==> src/rtl/rr_arb_mux_pkg.sv <==
// Shared round-robin helpers: grant-index width and a rotating priority search.
// Used by rr_arbiter; optional packet locking in rr_arb_mux is RR_ARB_MUX_LAST_EN.
package rr_arb_mux_pkg;

  localparam int unsigned MaxCh   = 16;
  localparam int unsigned MaxIdxW = 4;

  typedef struct packed {
    logic               found;
    logic [MaxIdxW-1:0] idx;
  } rr_pick_t;

  function automatic int unsigned idx_width(input int unsigned nch);
    return (nch > 1) ? $clog2(nch) : 1;
  endfunction

  // First set bit of valid at or after ptr, wrapping modulo nch.
  function automatic rr_pick_t rr_pick(input logic [MaxCh-1:0]   valid,
                                       input logic [MaxIdxW-1:0] ptr,
                                       input int unsigned        nch);
    rr_pick_t    res;
    int unsigned ch;
    res = '0;
    for (int unsigned k = 0; k < MaxCh; k++) begin
      ch = (32'(ptr) + k) % nch;
      if (k < nch && !res.found && valid[ch[MaxIdxW-1:0]]) begin
        res.found = 1'b1;
        res.idx   = ch[MaxIdxW-1:0];
      end
    end
    return res;
  endfunction

endpackage

==> src/rtl/rr_arb_mux_arbiter.sv <==
// Combinational round-robin arbiter: searches req from ptr upward with wrap-around.
// Independent of RR_ARB_MUX_LAST_EN; locking is applied by masking req upstream.
module rr_arbiter
  import rr_arb_mux_pkg::*;
#(
  parameter int unsigned NCH  = 4,
  parameter int unsigned IDXW = idx_width(NCH)
) (
  input  logic [NCH-1:0]  req_i,
  input  logic [IDXW-1:0] ptr_i,
  output logic [NCH-1:0]  gnt_onehot_o,
  output logic [IDXW-1:0] gnt_idx_o,
  output logic            gnt_any_o
);

  logic [MaxCh-1:0] req_ext;
  rr_pick_t         pick;
  logic             unused_pick;

  always_comb begin
    req_ext             = '0;
    req_ext[NCH-1:0]    = req_i;
    pick                = rr_pick(req_ext, MaxIdxW'(ptr_i), NCH);
    gnt_any_o           = pick.found;
    gnt_idx_o           = pick.idx[IDXW-1:0];
    gnt_onehot_o        = '0;
    if (pick.found) begin
      gnt_onehot_o[gnt_idx_o] = 1'b1;
    end
    unused_pick = ^pick.idx;
  end

endmodule

==> src/rtl/rr_arb_mux.sv <==
// NCH-way round-robin arbitrating mux with one registered output beat and valid/ready.
// Define RR_ARB_MUX_LAST_EN to add in_last/out_last and hold the grant for a whole packet.
module rr_arb_mux
  import rr_arb_mux_pkg::*;
#(
  parameter int unsigned WIDTH = 32,
  parameter int unsigned NCH   = 4,
  parameter int unsigned IDXW  = idx_width(NCH)
) (
  input  logic                 clk_i,
  input  logic                 rstn_i,
  input  logic [NCH-1:0]       in_valid_i,
  input  logic [NCH*WIDTH-1:0] in_data_i,
  output logic [NCH-1:0]       in_ready_o,
`ifdef RR_ARB_MUX_LAST_EN
  input  logic [NCH-1:0]       in_last_i,
  output logic                 out_last_o,
`endif
  output logic                 out_valid_o,
  output logic [WIDTH-1:0]     out_data_o,
  output logic [IDXW-1:0]      out_idx_o,
  input  logic                 out_ready_i
);

  logic             out_valid_q, out_valid_d;
  logic [WIDTH-1:0] out_data_q, out_data_d;
  logic [IDXW-1:0]  out_idx_q, out_idx_d;
  logic [IDXW-1:0]  ptr_q, ptr_d;

  logic             load;
  logic [NCH-1:0]   req;
  logic [NCH-1:0]   gnt_onehot;
  logic [IDXW-1:0]  gnt_idx;
  logic [IDXW-1:0]  ptr_inc;
  logic             gnt_any;

  assign load = ~out_valid_q | out_ready_i;

`ifdef RR_ARB_MUX_LAST_EN
  logic lock_q, lock_d;
  logic out_last_q, out_last_d;

  // out_idx_q always names the last channel that transferred, i.e. the lock owner.
  always_comb begin
    req = in_valid_i;
    if (lock_q) begin
      req            = '0;
      req[out_idx_q] = in_valid_i[out_idx_q];
    end
  end
`else
  assign req = in_valid_i;
`endif

  rr_arbiter #(
    .NCH (NCH),
    .IDXW(IDXW)
  ) u_arbiter (
    .req_i       (req),
    .ptr_i       (ptr_q),
    .gnt_onehot_o(gnt_onehot),
    .gnt_idx_o   (gnt_idx),
    .gnt_any_o   (gnt_any)
  );

  assign in_ready_o = gnt_onehot & {NCH{load & rstn_i}};
  assign ptr_inc    = (gnt_idx == IDXW'(NCH - 1)) ? '0 : gnt_idx + IDXW'(1);

  always_comb begin
    out_valid_d = out_valid_q;
    out_data_d  = out_data_q;
    out_idx_d   = out_idx_q;
    ptr_d       = ptr_q;
`ifdef RR_ARB_MUX_LAST_EN
    lock_d      = lock_q;
    out_last_d  = out_last_q;
`endif
    if (load) begin
      out_valid_d = gnt_any;
      if (gnt_any) begin
        out_data_d = in_data_i[gnt_idx*WIDTH +: WIDTH];
        out_idx_d  = gnt_idx;
`ifdef RR_ARB_MUX_LAST_EN
        out_last_d = in_last_i[gnt_idx];
        lock_d     = ~in_last_i[gnt_idx];
        if (in_last_i[gnt_idx]) begin
          ptr_d = ptr_inc;
        end
`else
        ptr_d      = ptr_inc;
`endif
      end
    end
  end

  always_ff @(posedge clk_i) begin
    if (!rstn_i) begin
      out_valid_q <= 1'b0;
      out_data_q  <= '0;
      out_idx_q   <= '0;
      ptr_q       <= '0;
`ifdef RR_ARB_MUX_LAST_EN
      lock_q      <= 1'b0;
      out_last_q  <= 1'b0;
`endif
    end else begin
      out_valid_q <= out_valid_d;
      out_data_q  <= out_data_d;
      out_idx_q   <= out_idx_d;
      ptr_q       <= ptr_d;
`ifdef RR_ARB_MUX_LAST_EN
      lock_q      <= lock_d;
      out_last_q  <= out_last_d;
`endif
    end
  end

  assign out_valid_o = out_valid_q;
  assign out_data_o  = out_data_q;
  assign out_idx_o   = out_idx_q;
`ifdef RR_ARB_MUX_LAST_EN
  assign out_last_o  = out_last_q;
`endif

endmodule

==> config.mk <==
export PLATFORM = ihp-sg13g2
export DESIGN_NAME = rr_arb_mux
export DESIGN_NICKNAME = d
export VERILOG_FILES = /design/src/rtl/rr_arb_mux_pkg.sv /design/src/rtl/rr_arb_mux_arbiter.sv /design/src/rtl/rr_arb_mux.sv
export SDC_FILE = /design/constraint.sdc
export NUM_CORES = 1
export LEC_CHECK = 0
export BUFFER_PORTS_ARGS = -buffer_cell sg13g2_buf_1
export CORE_UTILIZATION = 46
export CTS_BUF_LIST = sg13g2_buf_8
export DETAILED_ROUTE_END_ITERATION = 7
export PLACE_DENSITY = 0.81
export SLEW_MARGIN = 0
export SYNTH_ARGS = -nofsm -noshare
export SYNTH_HDL_FRONTEND = slang
export SYNTH_SLANG_ARGS = --single-unit
==> constraint.sdc <==
create_clock -name clk_i -period 1.3 [get_ports clk_i]
set_clock_uncertainty 0.15 [all_clocks]
set_input_delay 0.26 -clock clk_i [delete_from_list [all_inputs] [get_ports clk_i]]
set_output_delay 0.26 -clock clk_i [all_outputs]
set_load 0.01 [all_outputs]
### Yosys cells after proc, flatten, opt, wreduce, memory -nomap -nowiden

Index checks and enable logic that the tools add are counted.

| storage, ports and cells | value |
|---|---|
| output and inout bits | 39 |
| register bits | 37 |
| input bits | 135 |

| operators by class | value |
|---|---|
| bitwise operators | 4 |
| shift-type cells | 1 |
| order comparisons | 6 |
| muxes and demuxes | 16 |
| equality and inequality tests | 1 |
| reductions and logical operators | 8 |
| add/sub/neg operators | 4 |

Operator list:

| kind | count |
|---|---|
| 128-bit by 8-bit indexed part select with 32-bit output | 1 |
| 2-bit by 5-bit < comparator with 1-bit output, second input constant | 4 |
| 5-bit two-way mux | 4 |
| 1-bit binary-select mux with 2-bit select | 4 |
| 1-bit two-way mux | 5 |
| 2-bit by 1-bit adder with 2-bit output, second input constant | 2 |
| 2-bit adder, second input constant | 2 |
| 4-bit AND | 1 |
| 1-bit logical AND | 4 |
| 4-bit two-way mux | 1 |
| 1-bit zero test | 3 |
| 2-bit by 3-bit < comparator with 1-bit output, second input constant | 1 |
| 1-bit demux with 2-bit select | 1 |
| 2-bit equality test, second input constant | 1 |
| 2-bit by 1-bit greater-or-equal comparator with 1-bit output, second input constant | 1 |
| 2-bit two-way mux | 1 |
| 2-bit AND reduction | 1 |
| 1-bit AND | 1 |
| 1-bit inverter | 1 |
| 1-bit bitwise OR | 1 |

### Logic depth before layout (Yosys ltp)

Gate-level depths: netlist of the first run.

| logic depth | value |
|---|---|
| depth after elaboration | 18 |
| gate-level depth with buffers | 9 |
| gate-level depth less buffers | 5 |

### Hierarchy

From an unflattened synthesis of the first run, not the netlist that was laid out.

| second synthesis, totals | value |
|---|---|
| cell total of the unflattened synthesis | 248 |
| area, all modules | 4989.6 sq um |

Modules (own cells, without submodules):

| module | seq. area each (sq um) | cells each | instances | area each (sq um) |
|---|---|---|---|---|
| rr_arb_mux | 1812.6 | 214 | 1 | 4675.7 |
| rr_arbiter | 0.0 | 34 | 1 | 313.9 |

### Worst setup path before layout of the first run

Ideal clock, no wire load.

| path | value |
|---|---|
| kind | input port to output port |
| start point | input port in_valid_i[0] |
| end point | output port in_ready_o[2] |
| path buffers | 2 |
| data required time | 0.890 ns |
| stages on the path | 6 |
| arrival time | 0.842 ns |
| setup slack | 0.048 ns |
| path through | buf_4 > inv_1 > a221oi_1 > nor2_2 > buf_2 > nor2b_1 |

| between the ends | value |
|---|---|
| cells in the longest elaborated chain, start to end | 18 |

RTL lines:

| what | line | text |
|---|---|---|
| start: declaration | rr_arb_mux.sv:12 | `input logic [NCH-1:0] in_valid_i,` |
| 1-bit binary-select mux with 2-bit select | rr_arb_mux_pkg.sv:26 | `if (k < nch && !res.found && valid[ch[MaxIdxW-1:0]]) begin` |
| 1-bit two-way mux (implied by the code) | rr_arb_mux_pkg.sv:26 |  |
| 5-bit two-way mux | rr_arb_mux_pkg.sv:26 |  |
| 1-bit zero test | rr_arb_mux_pkg.sv:26 |  |
| 1-bit logical AND | rr_arb_mux_pkg.sv:26 |  |
| 5-bit two-way mux | rr_arb_mux_pkg.sv:26 |  |
| 1-bit zero test | rr_arb_mux_pkg.sv:26 |  |
| 1-bit logical AND | rr_arb_mux_pkg.sv:26 |  |
| [... 2 more ...] | n/a |  |
| 1-bit logical AND | rr_arb_mux_pkg.sv:26 |  |
| 5-bit two-way mux (*) | rr_arb_mux_pkg.sv:26 |  |
| 2-bit by 3-bit < comparator with 1-bit output (implied by the code) / 2-bit by 1-bit greater-or-equal comparator with 1-bit output (equally long branches) | rr_arb_mux_arbiter.sv:28 | `gnt_onehot_o[gnt_idx_o] = 1'b1;` |
| 1-bit logical AND (implied by the code) | rr_arb_mux_arbiter.sv:28 |  |
| 1-bit two-way mux (implied by the code) | rr_arb_mux_arbiter.sv:28 |  |
| 1-bit demux with 2-bit select | rr_arb_mux_arbiter.sv:28 |  |
| 4-bit two-way mux (*) | rr_arb_mux_arbiter.sv:27 | `if (pick.found) begin` |
| 4-bit AND (*) | rr_arb_mux.sv:66 | `assign in_ready_o = gnt_onehot & {NCH{load & rstn_i}};` |
| end: declaration | rr_arb_mux.sv:14 | `output logic [NCH-1:0] in_ready_o,` |

Every way passes the cells marked *; elsewhere a longest branch is shown, timed or not. The select of a mux whose other input is x is not followed.

### Final worst setup path of the first run

| path | value |
|---|---|
| start point | register ptr_q[0] |
| end point | output port in_ready_o[0] |

| between the ends | value |
|---|---|
| cells in the longest elaborated chain, start to end | 18 |

RTL lines:

| what | line | text |
|---|---|---|
| start: declaration | rr_arb_mux.sv:28 | `logic [IDXW-1:0] ptr_q, ptr_d;` |
| start signal: assignment | rr_arb_mux.sv:110 | `ptr_q <= ptr_d;` |
| branches (longest 11 deep; another with 2-bit by 1-bit adder with 2-bit output) | n/a |  |
| 5-bit two-way mux (*) | rr_arb_mux_pkg.sv:26 |  |
| 2-bit by 3-bit < comparator with 1-bit output (implied by the code) / 2-bit by 1-bit greater-or-equal comparator with 1-bit output (equally long branches) | rr_arb_mux_arbiter.sv:28 |  |
| 1-bit logical AND (implied by the code) | rr_arb_mux_arbiter.sv:28 |  |
| 1-bit two-way mux (implied by the code) | rr_arb_mux_arbiter.sv:28 |  |
| 1-bit demux with 2-bit select | rr_arb_mux_arbiter.sv:28 |  |
| 4-bit two-way mux (*) | rr_arb_mux_arbiter.sv:27 |  |
| 4-bit AND (*) | rr_arb_mux.sv:66 |  |

Mark *: on every way between the ends. The select of a mux whose other input is x is not followed.

==> results of run 1 <==
==> worst min-delay path, delay by kind of cell <==
family / cells / cell delay, ps
AO/OA/AOI/OAI: 2 / 100
buffers and inverters: 1 / 60
==> final timing paths <==
path | start | endpoint | cells past startpoint | slack, ps
worst max-delay path | ptr_q[0] | in_ready_o[0] | 6 | -40
worst min-delay path | in_data_i[87] | out_data_o[23] | 3 | 140
worst max register to register | ptr_q[1] | out_data_o[29] | 8 | -20
worst min register to register | out_data_o[14] | out_data_o[14] | 2 | 150
==> sequential cells by signal, summed over array words and instances, names as in the netlist <==
| register | cells |
|---|---|
| out_data_o | 32 |
| out_idx_o | 2 |
| ptr_q | 2 |
| out_valid_o | 1 |
==> cells in the final DEF, fill, tap and decap left out <==
cell type	Yosys	routed
sg13g2_buf_1	10	230
sg13g2_o21ai_1	97	97
sg13g2_a21oi_2	34	47
sg13g2_inv_1	41	43
sg13g2_buf_8	8	42
sg13g2_tiehi	1	37
sg13g2_nand2_1	38	36
sg13g2_dfrbpq_1	37	35
sg13g2_and3_1	32	32
sg13g2_a22oi_1	32	32
sg13g2_a21oi_1	44	31
sg13g2_and2_1	31	31
sg13g2_buf_2	19	27
sg13g2_buf_4	12	9
sg13g2_buf_16	5	9
sg13g2_nand4_1	6	6
sg13g2_nand2b_1	5	5
sg13g2_nand3_1	4	4
sg13g2_nor2_2	2	3
sg13g2_nor3_2	0	3
sg13g2_a21o_1	3	3
sg13g2_nand2_2	0	2
sg13g2_nand2b_2	2	2
sg13g2_nor2b_2	0	2
sg13g2_nor2_1	3	2
sg13g2_or2_1	2	2
sg13g2_dfrbpq_2	0	2
sg13g2_a221oi_1	1	1
sg13g2_inv_2	0	1
sg13g2_nor4_2	1	1
sg13g2_nor2b_1	3	1
==> per-layer routing <==
| layer | vias to the layer above | share of wire [%] | global-route usage [%] |
|---|---|---|---|
| Metal1 | 2248 | - | - |
| Metal2 | 2049 | 53 | 30.4 |
| Metal3 | 302 | 37 | 14.7 |
| Metal4 | 4 | 9.0 | 0.802 |
| Metal5 | - | 0.050 | 0 |
==> Yosys cell counts (8+ instances only) <==
master,number,area share (%)
sg13g2_buf_1,10,1.1
sg13g2_and2_1,31,4.4
sg13g2_a21oi_2,34,7.8
sg13g2_inv_1,41,3.5
sg13g2_a21oi_1,44,6.3
sg13g2_dfrbpq_1,37,29
sg13g2_buf_4,12,2.8
sg13g2_buf_8,8,3.0
sg13g2_and3_1,32,6.4
sg13g2_buf_2,19,2.7
sg13g2_a22oi_1,32,5.5
sg13g2_o21ai_1,97,14
sg13g2_nand2_1,38,4.4
==> stage by stage <==
stage / utilization, % / worst slack (ps) / total power (µW) / cells / TNS [ps]
finish: 70.5 / -41.1 / 4050 / 778 / -144
global route: 70.5 / -85.5 / 4260 / 778 / -1450
CTS: 65.7 / -32.4 / 3880 / 766 / -42.7
detailed placement: 62.9 / -191 / 2990 / 746 / -5980
global placement: 62.9 / -135 / 2930 / 746 / -3640
floorplan: - / 48.1 / 2540 / 512 / 0
==> final cells by class <==
| cell class | count | share of cell area (%) |
|---|---|---|
| clock inverters | 3 | 0.175 |
| clock buffers | 9 | 2.27 |
| flip-flops and latches | 37 | 19.5 |
| inverters | 41 | 2.41 |
| tie cells | 37 | 2.88 |
| repair buffers | 308 | 34.6 |
| multi-input cells | 343 | 38.2 |
==> repair_timing <==
| action | CTS | global route |
|---|---|---|
| setup buffers | 8 | 14 |
| pin swaps | 7 | 54 |
| setup endpoints to repair | 17 | 37 |
| gates resized for setup | 22 | 66 |
==> where the power goes <==
group | switching, µW | internal (µW)
clock | 337 | 515
combinational | 699 | 696
sequential | 56.4 | 1750
total | 1090 | 2960
==> cell families (layout without fill, tap and decap cells) <==
| kind of cell | count (synthesis) | after routing | share of synthesized area, % |
|---|---|---|---|
| simple gates | 132 | 132 | 20.2 |
| buf+inv | 95 | 361 | 16.7 |
| compound gates | 211 | 211 | 34.3 |
| flops | 37 | 37 | 28.6 |
| other cells | 1 | 37 | 0.115 |
==> impl_metrics.sql, run 1 <==
INSERT INTO impl_metrics (metric_group, metric, value, unit) VALUES
('run_status', 'failing_checks', 'setup timing', ''),
('power_and_ir_drop', 'power_density', '434', 'nW/µm²'),
('worst_setup_path', 'critPathRequiredTime', '890', 'ps'),
('placed_design', 'gpl.final_weighted_congestion', '0.579', ''),
('timing', 'max_slew_margin', '92.2', '%'),
('finish', 'seqCellArea', '1820', 'µm²'),
('floorplanning', 'fp.dieH', '152', 'µm'),
('worst_setup_path', 'cp.arrival', '930', 'ps'),
('clock_network', 'cts_hold_repair.buffers', '0', ''),
('worst_setup_path', 'ordered_list_of_cells_on_the_worst_path', 'nand2b_2, buf_2, a21o_1, a21oi_2, nor3_2, buf_2', ''),
('worst_setup_path', 'setup.worst_path.end_class', 'output pin', ''),
('global_route', 'grt.overflow.total', '0', ''),
('timing', 'fmax', '746', 'MHz'),
('timing', 'drv_fanout', '0', ''),
('synthesis', 'number_of_register_bits_inferred_by_synthesis', '37', ''),
('finish', 'nNetsFinal', '912', ''),
('synthesis', 'ys.flop_type', 'sg13g2_dfrbpq_1', ''),
('finish', 'insertedDiodeCount', '0', ''),
('floorplanning', 'io-pin-count', '174', ''),
('clock_network', 'clkTransAtPathRegs', '30', 'ps'),
('route', 'metal4_wl', '1.82', 'mm'),
('global_route', 'antenna_found_initial', '0', ''),
('finish', 'final.fill_count', '637', ''),
('synthesis', 'synth.yosys.warnings', '1', ''),
('floorplanning', 'start_util', '47.8', '%'),
('floorplanning', 'fp-row-count', '30', ''),
('floorplanning', 'die_footprint', '23200', 'µm²'),
('timing', 'hold_slack', '138', 'ps'),
('worst_setup_path', 'critical_path.max_fanout', '4', ''),
('clock_network', 'clk_path_buf_depth', '2', ''),
('clock_network', 'insertion_delay', '170', 'ps'),
('clock_network', 'cts.sink_count', '37', ''),
('clock_network', 'cts_tree', 'done', ''),
('placed_design', 'dpl-instance-area', '8320', 'µm²'),
('worst_setup_path', 'worstSetupPathType', 'reg -> out', ''),
('floorplanning', 'core-area', '13200', 'µm²'),
('route', 'post-route-drc-count', '0', ''),
('clock_network', 'clock-root-buffer', 'sg13g2_buf_8', ''),
('timing', 'setup_slack', '-41.1', 'ps'),
('worst_setup_path', 'slowest_cell_on_the_critical_path', 'sg13g2_dfrbpq_2', ''),
('route', 'ant_nets', '0', ''),
('worst_setup_path', 'startpoint_type', 'register', ''),
('route', 'detailroute.wirelength.metal3', '7.52', 'mm'),
('finish', 'flow.area_growth_from_synthesis', '47.4', '%'),
('route', 'route.layer.metal2.wl', '10.7', 'mm'),
('clock_network', 'cts_buffers', '9', ''),
('route', 'drt_wl_total', '20.1', 'mm'),
('route', 'dr.first_iter.drc_count', '534', ''),
('worst_setup_path', 'cp_slowest_stage_delay', '200', 'ps'),
('worst_setup_path', 'path_delay_family', 'flip-flops', ''),
('finish', 'layout-drive-gt1-share', '19.3', '%'),
('route', 'avgRoutedWirePerCell', '25.8', 'µm'),
('placed_design', 'dp_hpwl', '15.9', 'mm'),
('global_route', 'grtUsageTotal', '10.9', '%'),
('floorplanning', 'floorplan.die.width', '152', 'µm'),
('route', 'drt_pre_antenna_iters', '4', ''),
('route', 'vias', '4603', ''),
('worst_setup_path', 'cpMostUsedCell', 'sg13g2_buf_2', ''),
('worst_setup_path', 'crit_buf_inv', '2', ''),
('timing', 'final-hold-violation-count', '0', ''),
('hold_path', 'timing.hold.worst.class', 'in -> reg', ''),
('route', 'vias_per_cell', '5.92', ''),
('floorplanning', 'tapCellCount', '0', ''),
('global_route', 'grt_pass1_wl', '28.9', 'mm'),
('run_status', 'outcome', 'complete, but fails checks', ''),
('synthesis', 'mapped_cells', '476', ''),
('synthesis', 'syn_area_per_cell', '13.3', 'µm²'),
('placed_design', 'placement.io_buffers', '173', ''),
('timing', 'setup-violations-final', '8', ''),
('timing', 'final_period_minus_worst_setup_slack', '1340', 'ps'),
('synthesis', 'synth-seq-area-share', '28.6', '%'),
('finish', 'area_of_combinational_cells_with_multiple_inputs', '3560', 'µm²'),
('finish', 'final_design_area_no_fill', '9330', 'µm²'),
('timing', 'report.final.slew_viol_count', '0', ''),
('clock_network', 'cts-htree-levels', '3', ''),
('timing', 'tightest_slew', '196', 'ps'),
('synthesis', 'yosys.cell_types.count', '27', ''),
('global_route', 'grt_start_max_net_pins', '9', ''),
('flow_run', 'max_cap_viol_count', '0', ''),
('power_and_ir_drop', 'power.ir.vdd_worst', '0.00602', 'V'),
('global_route', 'first_global_vias', '4226', ''),
('timing', 'post-route-period-util', '103', '%'),
('power_and_ir_drop', 'p_leak', '0.322', 'µW'),
('synthesis', 'mappedNetlistArea', '6330', 'µm²'),
('timing', 'grt_setup_unrepaired', 'true', '');
Power figures use the tool's default switching activity.
==> run 2, diff against run 1 <==
ABC_AREA = 1   (was unset)
CORE_UTILIZATION = 43   (was 46)
==> run 2 against run 1 <==
The run still ends with setup timing unresolved. Setup slack got worse by 450 ps. Synthesized cell count decreased by 13%. Die area decreased by 11%. Critical path depth increased by 9. Via count decreased by 14%. Critical endpoint is now out_data_o[13]. Non-clock buffer count decreased by 33. Sequential cell count unchanged. Routed wire length decreased by 12%. Power increased to 2.5 times the previous value.
==> impl_metrics.sql, run 2 <==
INSERT INTO impl_metrics (metric_group, metric, value, unit) VALUES
('timing', 'post-route-period-util', '138', '%'),
('clock_network', 'cts_tree', 'done', ''),
('timing', 'drv_fanout', '0', ''),
('worst_setup_path', 'critPathRequiredTime', '1200', 'ps'),
('power_and_ir_drop', 'power_density', '1200', 'nW/µm²'),
('finish', 'largest_reg_flops', '32', ''),
('finish', 'flow.area_growth_from_synthesis', '66.6', '%'),
('route', 'drt_wl_total', '17.6', 'mm'),
('timing', 'setup-violations-final', '41', ''),
('worst_setup_path', 'worst-r2r-cell-count', '15', ''),
('floorplanning', 'floorplan.die.width', '143', 'µm'),
('power_and_ir_drop', 'share_comb_of_total_power', '69.0', '%'),
('finish', 'layout.cells.most_common_list', 'sg13g2_buf_1 (205), sg13g2_nand3_1 (89), sg13g2_nand2_2 (42)', ''),
('floorplanning', 'start_util', '44.2', '%'),
('finish', 'layout-drive-gt1-share', '26.0', '%'),
('worst_setup_path', 'ordered_list_of_cells_on_the_worst_path', 'buf_8, xor2_1, nor2_2, nor2_2, nand3_1, nand3_1, buf_1, buf_1, buf_1, nor2_2, buf_8, buf_16, a21oi_1, nor2b_1, nor2_1', ''),
('clock_network', 'cts_hold_repair.buffers', '0', ''),
('floorplanning', 'tapCellCount', '0', ''),
('finish', 'insertedDiodeCount', '0', ''),
('worst_setup_path', 'worstSetupPathType', 'reg -> reg', ''),
('power_and_ir_drop', 'p_clk_share', '8.3', '%'),
('synthesis', 'post_synth_most_frequent_cells', 'sg13g2_nand3_1 (89), sg13g2_nand2_1 (81), sg13g2_a21oi_1 (49)', ''),
('route', 'drt_pre_antenna_iters', '4', ''),
('clock_network', 'clock-root-buffer', 'sg13g2_buf_8', ''),
('global_route', 'grtUsageTotal', '11.0', '%'),
('global_route', 'grt_pass1_wl', '25.3', 'mm'),
('synthesis', 'mappedNetlistArea', '5060', 'µm²'),
('clock_network', 'cts_buffers', '9', ''),
('power_and_ir_drop', 'p_leak', '0.255', 'µW'),
('synthesis', 'ys.flop_type', 'sg13g2_dfrbpq_1', ''),
('finish', 'layout_commonest_cell', 'sg13g2_buf_1', ''),
('hold_path', 'hold_path_end', 'out_data_o[12]', ''),
('route', 'vias', '3973', ''),
('global_route', 'antenna_found_initial', '0', ''),
('run_status', 'outcome', 'complete, but fails checks', ''),
('synthesis', 'yosys.cell_types.count', '22', ''),
('timing', 'report.final.slew_viol_count', '0', ''),
('run_status', 'failing_checks', 'setup timing', ''),
('route', 'dr.first_iter.drc_count', '265', ''),
('placed_design', 'pre_cts_slack', '-494', 'ps'),
('timing', 'timing.setup.tns', '-17630', 'ps'),
('power_and_ir_drop', 'intPower', '6270', 'µW'),
('synthesis', 'synthMostInstantiatedCell', 'sg13g2_nand3_1', ''),
('synthesis', 'synth.area.top_cells', 'sg13g2_dfrbpq_1 (36%), sg13g2_nand3_1 (16%), sg13g2_nand2_1 (12%), sg13g2_a21oi_1 (8.8%), sg13g2_o21ai_1 (6.3%)', ''),
('placed_design', 'placement.io_buffers', '173', ''),
('worst_setup_path', 'source_of_the_worst_register_to_register_timing_path', 'ptr_q[0]', ''),
('placed_design', 'gpl.final_weighted_congestion', '0.602', ''),
('clock_network', 'clkTransAtPathRegs', '30', 'ps'),
('route', 'vias_per_cell', '5.60', ''),
('hold_path', 'worst_hold_startpoint', 'in_data_i[76]', ''),
('floorplanning', 'fp-row-count', '28', ''),
('route', 'post-route-drc-count', '0', ''),
('global_route', 'grt.overflow.total', '0', ''),
('hold_path', 'timing.hold.worst.class', 'in -> reg', ''),
('timing', 'fmax', '559', 'MHz'),
('worst_setup_path', 'path_delay_family', 'simple AND/OR/NAND/NOR gates', ''),
('power_and_ir_drop', 'power_switching_share', '38.2', '%'),
('global_route', 'first_global_vias', '3833', ''),
('worst_setup_path', 'critical_path.max_fanout', '8', ''),
('worst_setup_path', 'startpoint_type', 'register', ''),
('route', 'avgRoutedWirePerCell', '24.8', 'µm'),
('clock_network', 'cts-htree-levels', '3', ''),
('worst_setup_path', 'slowest_cell_on_the_critical_path', 'sg13g2_dfrbpq_2', ''),
('power_and_ir_drop', 'p_switching', '3880', 'µW'),
('worst_setup_path', 'rr_endpoint', 'out_data_o[13]', ''),
('worst_setup_path', 'crit_buf_inv', '6', ''),
('timing', 'final-hold-violation-count', '0', ''),
('timing', 'max_slew_margin', '93.2', '%'),
('placed_design', 'dp_hpwl', '13.9', 'mm'),
('route', 'ant_nets', '0', ''),
('timing', 'hold_slack', '154', 'ps'),
('synthesis', 'synth-seq-area-share', '35.8', '%'),
('timing', 'grt_setup_unrepaired', 'true', ''),
('power_and_ir_drop', 'share_seq_of_total_power', '22.8', '%'),
('finish', 'final.fill_count', '554', ''),
('clock_network', 'cts.sink_count', '37', ''),
('power_and_ir_drop', 'power.ir.vdd_worst', '0.0159', 'V'),
('worst_setup_path', 'setup.worst_path.end_class', 'register', ''),
('synthesis', 'netlist.top_cell.by_area', 'sg13g2_dfrbpq_1', ''),
('global_route', 'grt_start_max_net_pins', '9', ''),
('timing', 'setup_slack', '-490', 'ps'),
('finish', 'nNetsFinal', '839', ''),
('clock_network', 'clk_path_buf_depth', '2', ''),
('hold_path', 'whs_path_depth', '3', ''),
('floorplanning', 'die_footprint', '20600', 'µm²'),
('worst_setup_path', 'cp.arrival', '1690', 'ps'),
('synthesis', 'mapped_cells', '414', ''),
('synthesis', 'yosys.area.top_type_share', '35.8', '%'),
('flow_run', 'max_cap_viol_count', '0', ''),
('worst_setup_path', 'timing.reg2reg.setup_slack', '-490', 'ps'),
('floorplanning', 'fp.dieH', '143', 'µm'),
('synthesis', 'syn_area_per_cell', '12.2', 'µm²'),
('synthesis', 'synth.yosys.warnings', '1', ''),
('worst_setup_path', 'cp_slowest_stage_delay', '260', 'ps'),
('synthesis', 'number_of_register_bits_inferred_by_synthesis', '37', ''),
('floorplanning', 'core-area', '11400', 'µm²'),
('timing', 'final_period_minus_worst_setup_slack', '1790', 'ps'),
('clock_network', 'insertion_delay', '170', 'ps'),
('floorplanning', 'io-pin-count', '174', ''),
('timing', 'tightest_slew', '170', 'ps');
run 2: power by group through the flow:
stage / combinational (µW) / clock, µW / sequential, µW
after CTS: 6500 / 859 / 2310
after floorplan: 2930 / 0 / 2360
after detailed placement: 5160 / 0 / 2310
after global placement: 5000 / 0 / 2300
final: 7000 / 841 / 2310
after global routing: 7500 / 918 / 2340
run 2: how the worst max path moves through the flow:
stage,cells past startpoint,to,slack (ps),from
floorplan,12,out_data_o[23],-140,ptr_q[0]
global placement,14,out_data_o[8],-400,in_valid_i[3]
detailed placement,15,out_data_o[5],-490,in_valid_i[2]
CTS,10,in_ready_o[0],-420,ptr_q[0]
global route,16,out_data_o[20],-580,ptr_q[0]
finish,15,out_data_o[13],-490,ptr_q[0]
run 2: timing repair:
action | in CTS | in global routing
setup buffers | 13 | 10
endpoints found under the setup margin | 41 | 41
pin swaps | 7 | 9
resized for setup | 98 | 45
run 2: cell families (layout without fill, tap and decap cells):
group	after synthesis	after routing	synth area share, %
AND/OR/NAND/NOR	249	249	40.8
AO/OA/AOI/OAI	85	85	15.3
buffers and inverters	40	299	7.39
flip-flops	37	37	35.8
XOR/XNOR	2	2	0.574
other	1	37	0.144
run 2: worst min-delay path: stages:
cell and delay [ps]:
sg13g2_buf_1 60, sg13g2_a21oi_2 60, sg13g2_a21oi_1 50
run 2: stage by stage:
| stage | util [%] | power, µW | instances | cell area, µm² |
|---|---|---|---|---|
| 5_1_grt | 73.7 | 10800 | 709 | 8430 |
| 6_report | 73.7 | 10100 | 709 | 8430 |
| 4_1_cts | 71.9 | 9670 | 703 | 8220 |
| 3_3_place_gp | 63.9 | 7290 | 674 | 7300 |
| 3_5_place_dp | 63.9 | 7470 | 674 | 7300 |
| 2_1_floorplan | - | 5300 | 450 | 5410 |
run 2: final cells by class:
type	instances	area (µm²)	area share (%)
repair buffers	275	2750	32.7
clock buffers	9	212	2.52
inverters	8	54.4	0.646
clock inverters	7	38.1	0.452
tie cells	37	269	3.19
flip-flops and latches	37	1810	21.5
multi-input cells	336	3280	39.0
run 2: routing by layer:
layer   global-route usage [%]  up-vias  wire (µm)  part of all wire [%]
Metal3                    14.7      217       6640                    38
Metal5                       0        -         23                  0.13
Metal1                       -     1975          -                     -
Metal2                    30.4     1777       9660                    55
Metal4                   0.659        4       1270                   7.2
==> run 3, diff against run 2 <==
CORE_UTILIZATION = 48   (was 43)
PLACE_DENSITY = 0.86   (was 0.81)
REMOVE_ABC_BUFFERS = 1   (was unset)
clock period = 2 ns   (was 1.3 ns; I/O delays follow)
==> run 3 against run 2 <==
The run now ends clean. Register-to-register slack improved by 670 ps. Sequential share of layout area increased by 4.2 points. Worst hold slack improved by 0.73 ps. Global-route usage increased by 0.17 points. First-iteration DRC count increased by 1.5%. Via count decreased by 7.8%. Die area decreased by 7.9%. Clock-buffer cell count unchanged. Power decreased by 52%. Clock power decreased by 36%. Routed wire length decreased by 11%. Cell area decreased by 16%. Critical path type is now in -> out. Largest power group unchanged. Highest routed layer is now Metal4.
==> impl_metrics.sql, run 3 (same netlist as run 2, synthesis figures left out) <==
INSERT INTO impl_metrics (metric_group, metric, value, unit) VALUES
('route', 'drt_pre_antenna_iters', '4', ''),
('global_route', 'grt_start_max_net_pins', '9', ''),
('worst_setup_path', 'critical_path.max_fanout', '8', ''),
('power_and_ir_drop', 'power.ir.vdd_worst', '0.00893', 'V'),
('worst_setup_path', 'setup.worst_path.end_class', 'output pin', ''),
('clock_network', 'clock-root-buffer', 'sg13g2_buf_8', ''),
('timing', 'post-route-period-util', '95.9', '%'),
('power_and_ir_drop', 'p_leak', '0.218', 'µW'),
('global_route', 'grt.overflow.total', '0', ''),
('finish', 'fin_util', '70.2', '%'),
('worst_setup_path', 'timing.reg2reg.setup_slack', '180', 'ps'),
('placed_design', 'dpl-instance-area', '6740', 'µm²'),
('clock_network', 'clkTransAtPathRegs', '30', 'ps'),
('floorplanning', 'core-area', '10000', 'µm²'),
('floorplanning', 'fp.dieH', '138', 'µm'),
('route', 'route.layer.metal2.wl', '8.33', 'mm'),
('route', 'drt_wl_total', '15.7', 'mm'),
('global_route', 'grtUsageTotal', '11.1', '%'),
('clock_network', 'cts_tree', 'done', ''),
('timing', 'final-hold-violation-count', '0', ''),
('finish', 'layout-drive-gt1-share', '5.24', '%'),
('route', 'detailroute.wirelength.metal3', '6.35', 'mm'),
('hold_path', 'timing.hold.worst.class', 'reg -> reg', ''),
('global_route', 'grt_pass1_wl', '24.0', 'mm'),
('floorplanning', 'start_util', '50.3', '%'),
('placed_design', 'pre_cts_slack', '-76.3', 'ps'),
('clock_network', 'cts.sink_count', '37', ''),
('route', 'avgRoutedWirePerCell', '23.5', 'µm'),
('worst_setup_path', 'cp.arrival', '1370', 'ps'),
('worst_setup_path', 'startpoint_type', 'primary input', ''),
('global_route', 'first_global_vias', '3518', ''),
('placed_design', 'dp_hpwl', '13.4', 'mm'),
('floorplanning', 'floorplan.die.width', '138', 'µm'),
('finish', 'layout.cells.most_common_list', 'sg13g2_buf_1 (221), sg13g2_nand3_1 (89), sg13g2_nand2_1 (81)', ''),
('placed_design', 'gpl.final_weighted_congestion', '0.602', ''),
('floorplanning', 'tapCellCount', '0', ''),
('flow_run', 'max_cap_viol_count', '0', ''),
('finish', 'final.fill_count', '559', ''),
('finish', 'insertedDiodeCount', '0', ''),
('route', 'dr.first_iter.drc_count', '269', ''),
('route', 'ant_nets', '0', ''),
('timing', 'setup_slack', '82.5', 'ps'),
('timing', 'final_period_minus_worst_setup_slack', '1920', 'ps'),
('finish', 'flow.area_growth_from_synthesis', '39.4', '%'),
('worst_setup_path', 'worstSetupPathType', 'in -> out', ''),
('timing', 'max_slew_margin', '91.3', '%'),
('route', 'post-route-drc-count', '0', ''),
('clock_network', 'cts_buffers', '9', ''),
('finish', 'final_design_area_no_fill', '7050', 'µm²'),
('clock_network', 'cts-htree-levels', '3', ''),
('route', 'vias', '3663', ''),
('clock_network', 'clk_path_buf_depth', '2', ''),
('timing', 'hold_slack', '154', 'ps'),
('finish', 'layout_commonest_cell', 'sg13g2_buf_1', ''),
('timing', 'report.final.slew_viol_count', '0', ''),
('global_route', 'antenna_found_initial', '0', ''),
('floorplanning', 'die_footprint', '18900', 'µm²'),
('finish', 'largest_reg_flops', '32', ''),
('timing', 'setup-violations-final', '0', ''),
('run_status', 'outcome', 'finished clean', ''),
('floorplanning', 'io-pin-count', '174', ''),
('route', 'vias_per_cell', '5.48', ''),
('placed_design', 'placement.io_buffers', '173', ''),
('power_and_ir_drop', 'design_power_total', '4920', 'µW'),
('timing', 'fmax', '522', 'MHz'),
('route', 'metal4_wl', '1.02', 'mm'),
('worst_setup_path', 'critPathRequiredTime', '1450', 'ps'),
('power_and_ir_drop', 'power_density', '697', 'nW/µm²'),
('clock_network', 'insertion_delay', '170', 'ps'),
('floorplanning', 'fp-row-count', '26', ''),
('timing', 'tightest_slew', '219', 'ps'),
('finish', 'nNetsFinal', '802', ''),
('timing', 'drv_fanout', '0', '');
-- run 3: cell types whose count changed in the layout (fill, tap and decap cells not counted), moves of 16 or more --
| cell | before | now |
|---|---|---|
| sg13g2_a21oi_1 | 21 | 49 |
| sg13g2_a21oi_2 | 28 | 0 |
| sg13g2_buf_1 | 205 | 221 |
| sg13g2_buf_8 | 38 | 12 |
| sg13g2_nand2_1 | 41 | 81 |
| sg13g2_nand2_2 | 42 | 2 |
-- run 3: repair_timing --
action / 4_1_cts / 5_1_grt
setup buffers: 2 / 6
setup endpoints to repair: 3 / 5
pin swaps: 1 / 2
hold buffers: 0 / 0
gates resized for setup: 1 / 8
-- run 3: area by class of cell --
type	count	area (µm²)	share of cell area, %
Multi-Input combinational cell	336	2870	40.7
Timing Repair Buffer	238	1820	25.8
Sequential cell	37	1820	25.8
Tie cell	37	269	3.81
Clock buffer	9	212	3.01
Inverter	8	49.0	0.695
Clock inverter	3	16.3	0.232
-- run 3: stage by stage --
stage,std cells,setup TNS (ps)
CTS,662,0
floorplan,418,-21860
detailed placement,648,-757
finish,668,0
global route,668,-2.73
global placement,648,-23.5
-- run 3: power by group --
| group | internal (µW) | total [µW] | switching (µW) |
|---|---|---|---|
| Combinational | 1170 | 2880 | 1710 |
| Clock | 335 | 541 | 207 |
| Sequential | 1400 | 1500 | 102 |
| Total | 2900 | 4920 | 2020 |
-- run 3: worst max-delay path: stages --
cell and delay (ps):
sg13g2_buf_1 70, sg13g2_nand2_1 50, sg13g2_nand2_1 80, sg13g2_nor2_1 110, sg13g2_nand4_1 170, sg13g2_nand2_1 70
sg13g2_nor2b_2 50, sg13g2_buf_4 100, sg13g2_nor3_1 140, sg13g2_buf_2 130
-- run 3: layer usage --
layer	share of wire [%]	track usage [%]	vias to the layer above
Metal1	-	-	1895
Metal2	53	30.2	1609
Metal3	40	15.8	159
Metal4	6.5	0.414	0
Metal5	0	0	-
-- run 3: path summary, 6_finish.rpt --
kind / startpoint / endpoint / cells past startpoint
max: in_valid_i[1] / in_ready_o[3] / 10
min: out_idx_o[0] / out_idx_o[0] / 2
max reg2reg: ptr_q[0] / out_data_o[21] / 13
min reg2reg: out_idx_o[0] / out_idx_o[0] / 2
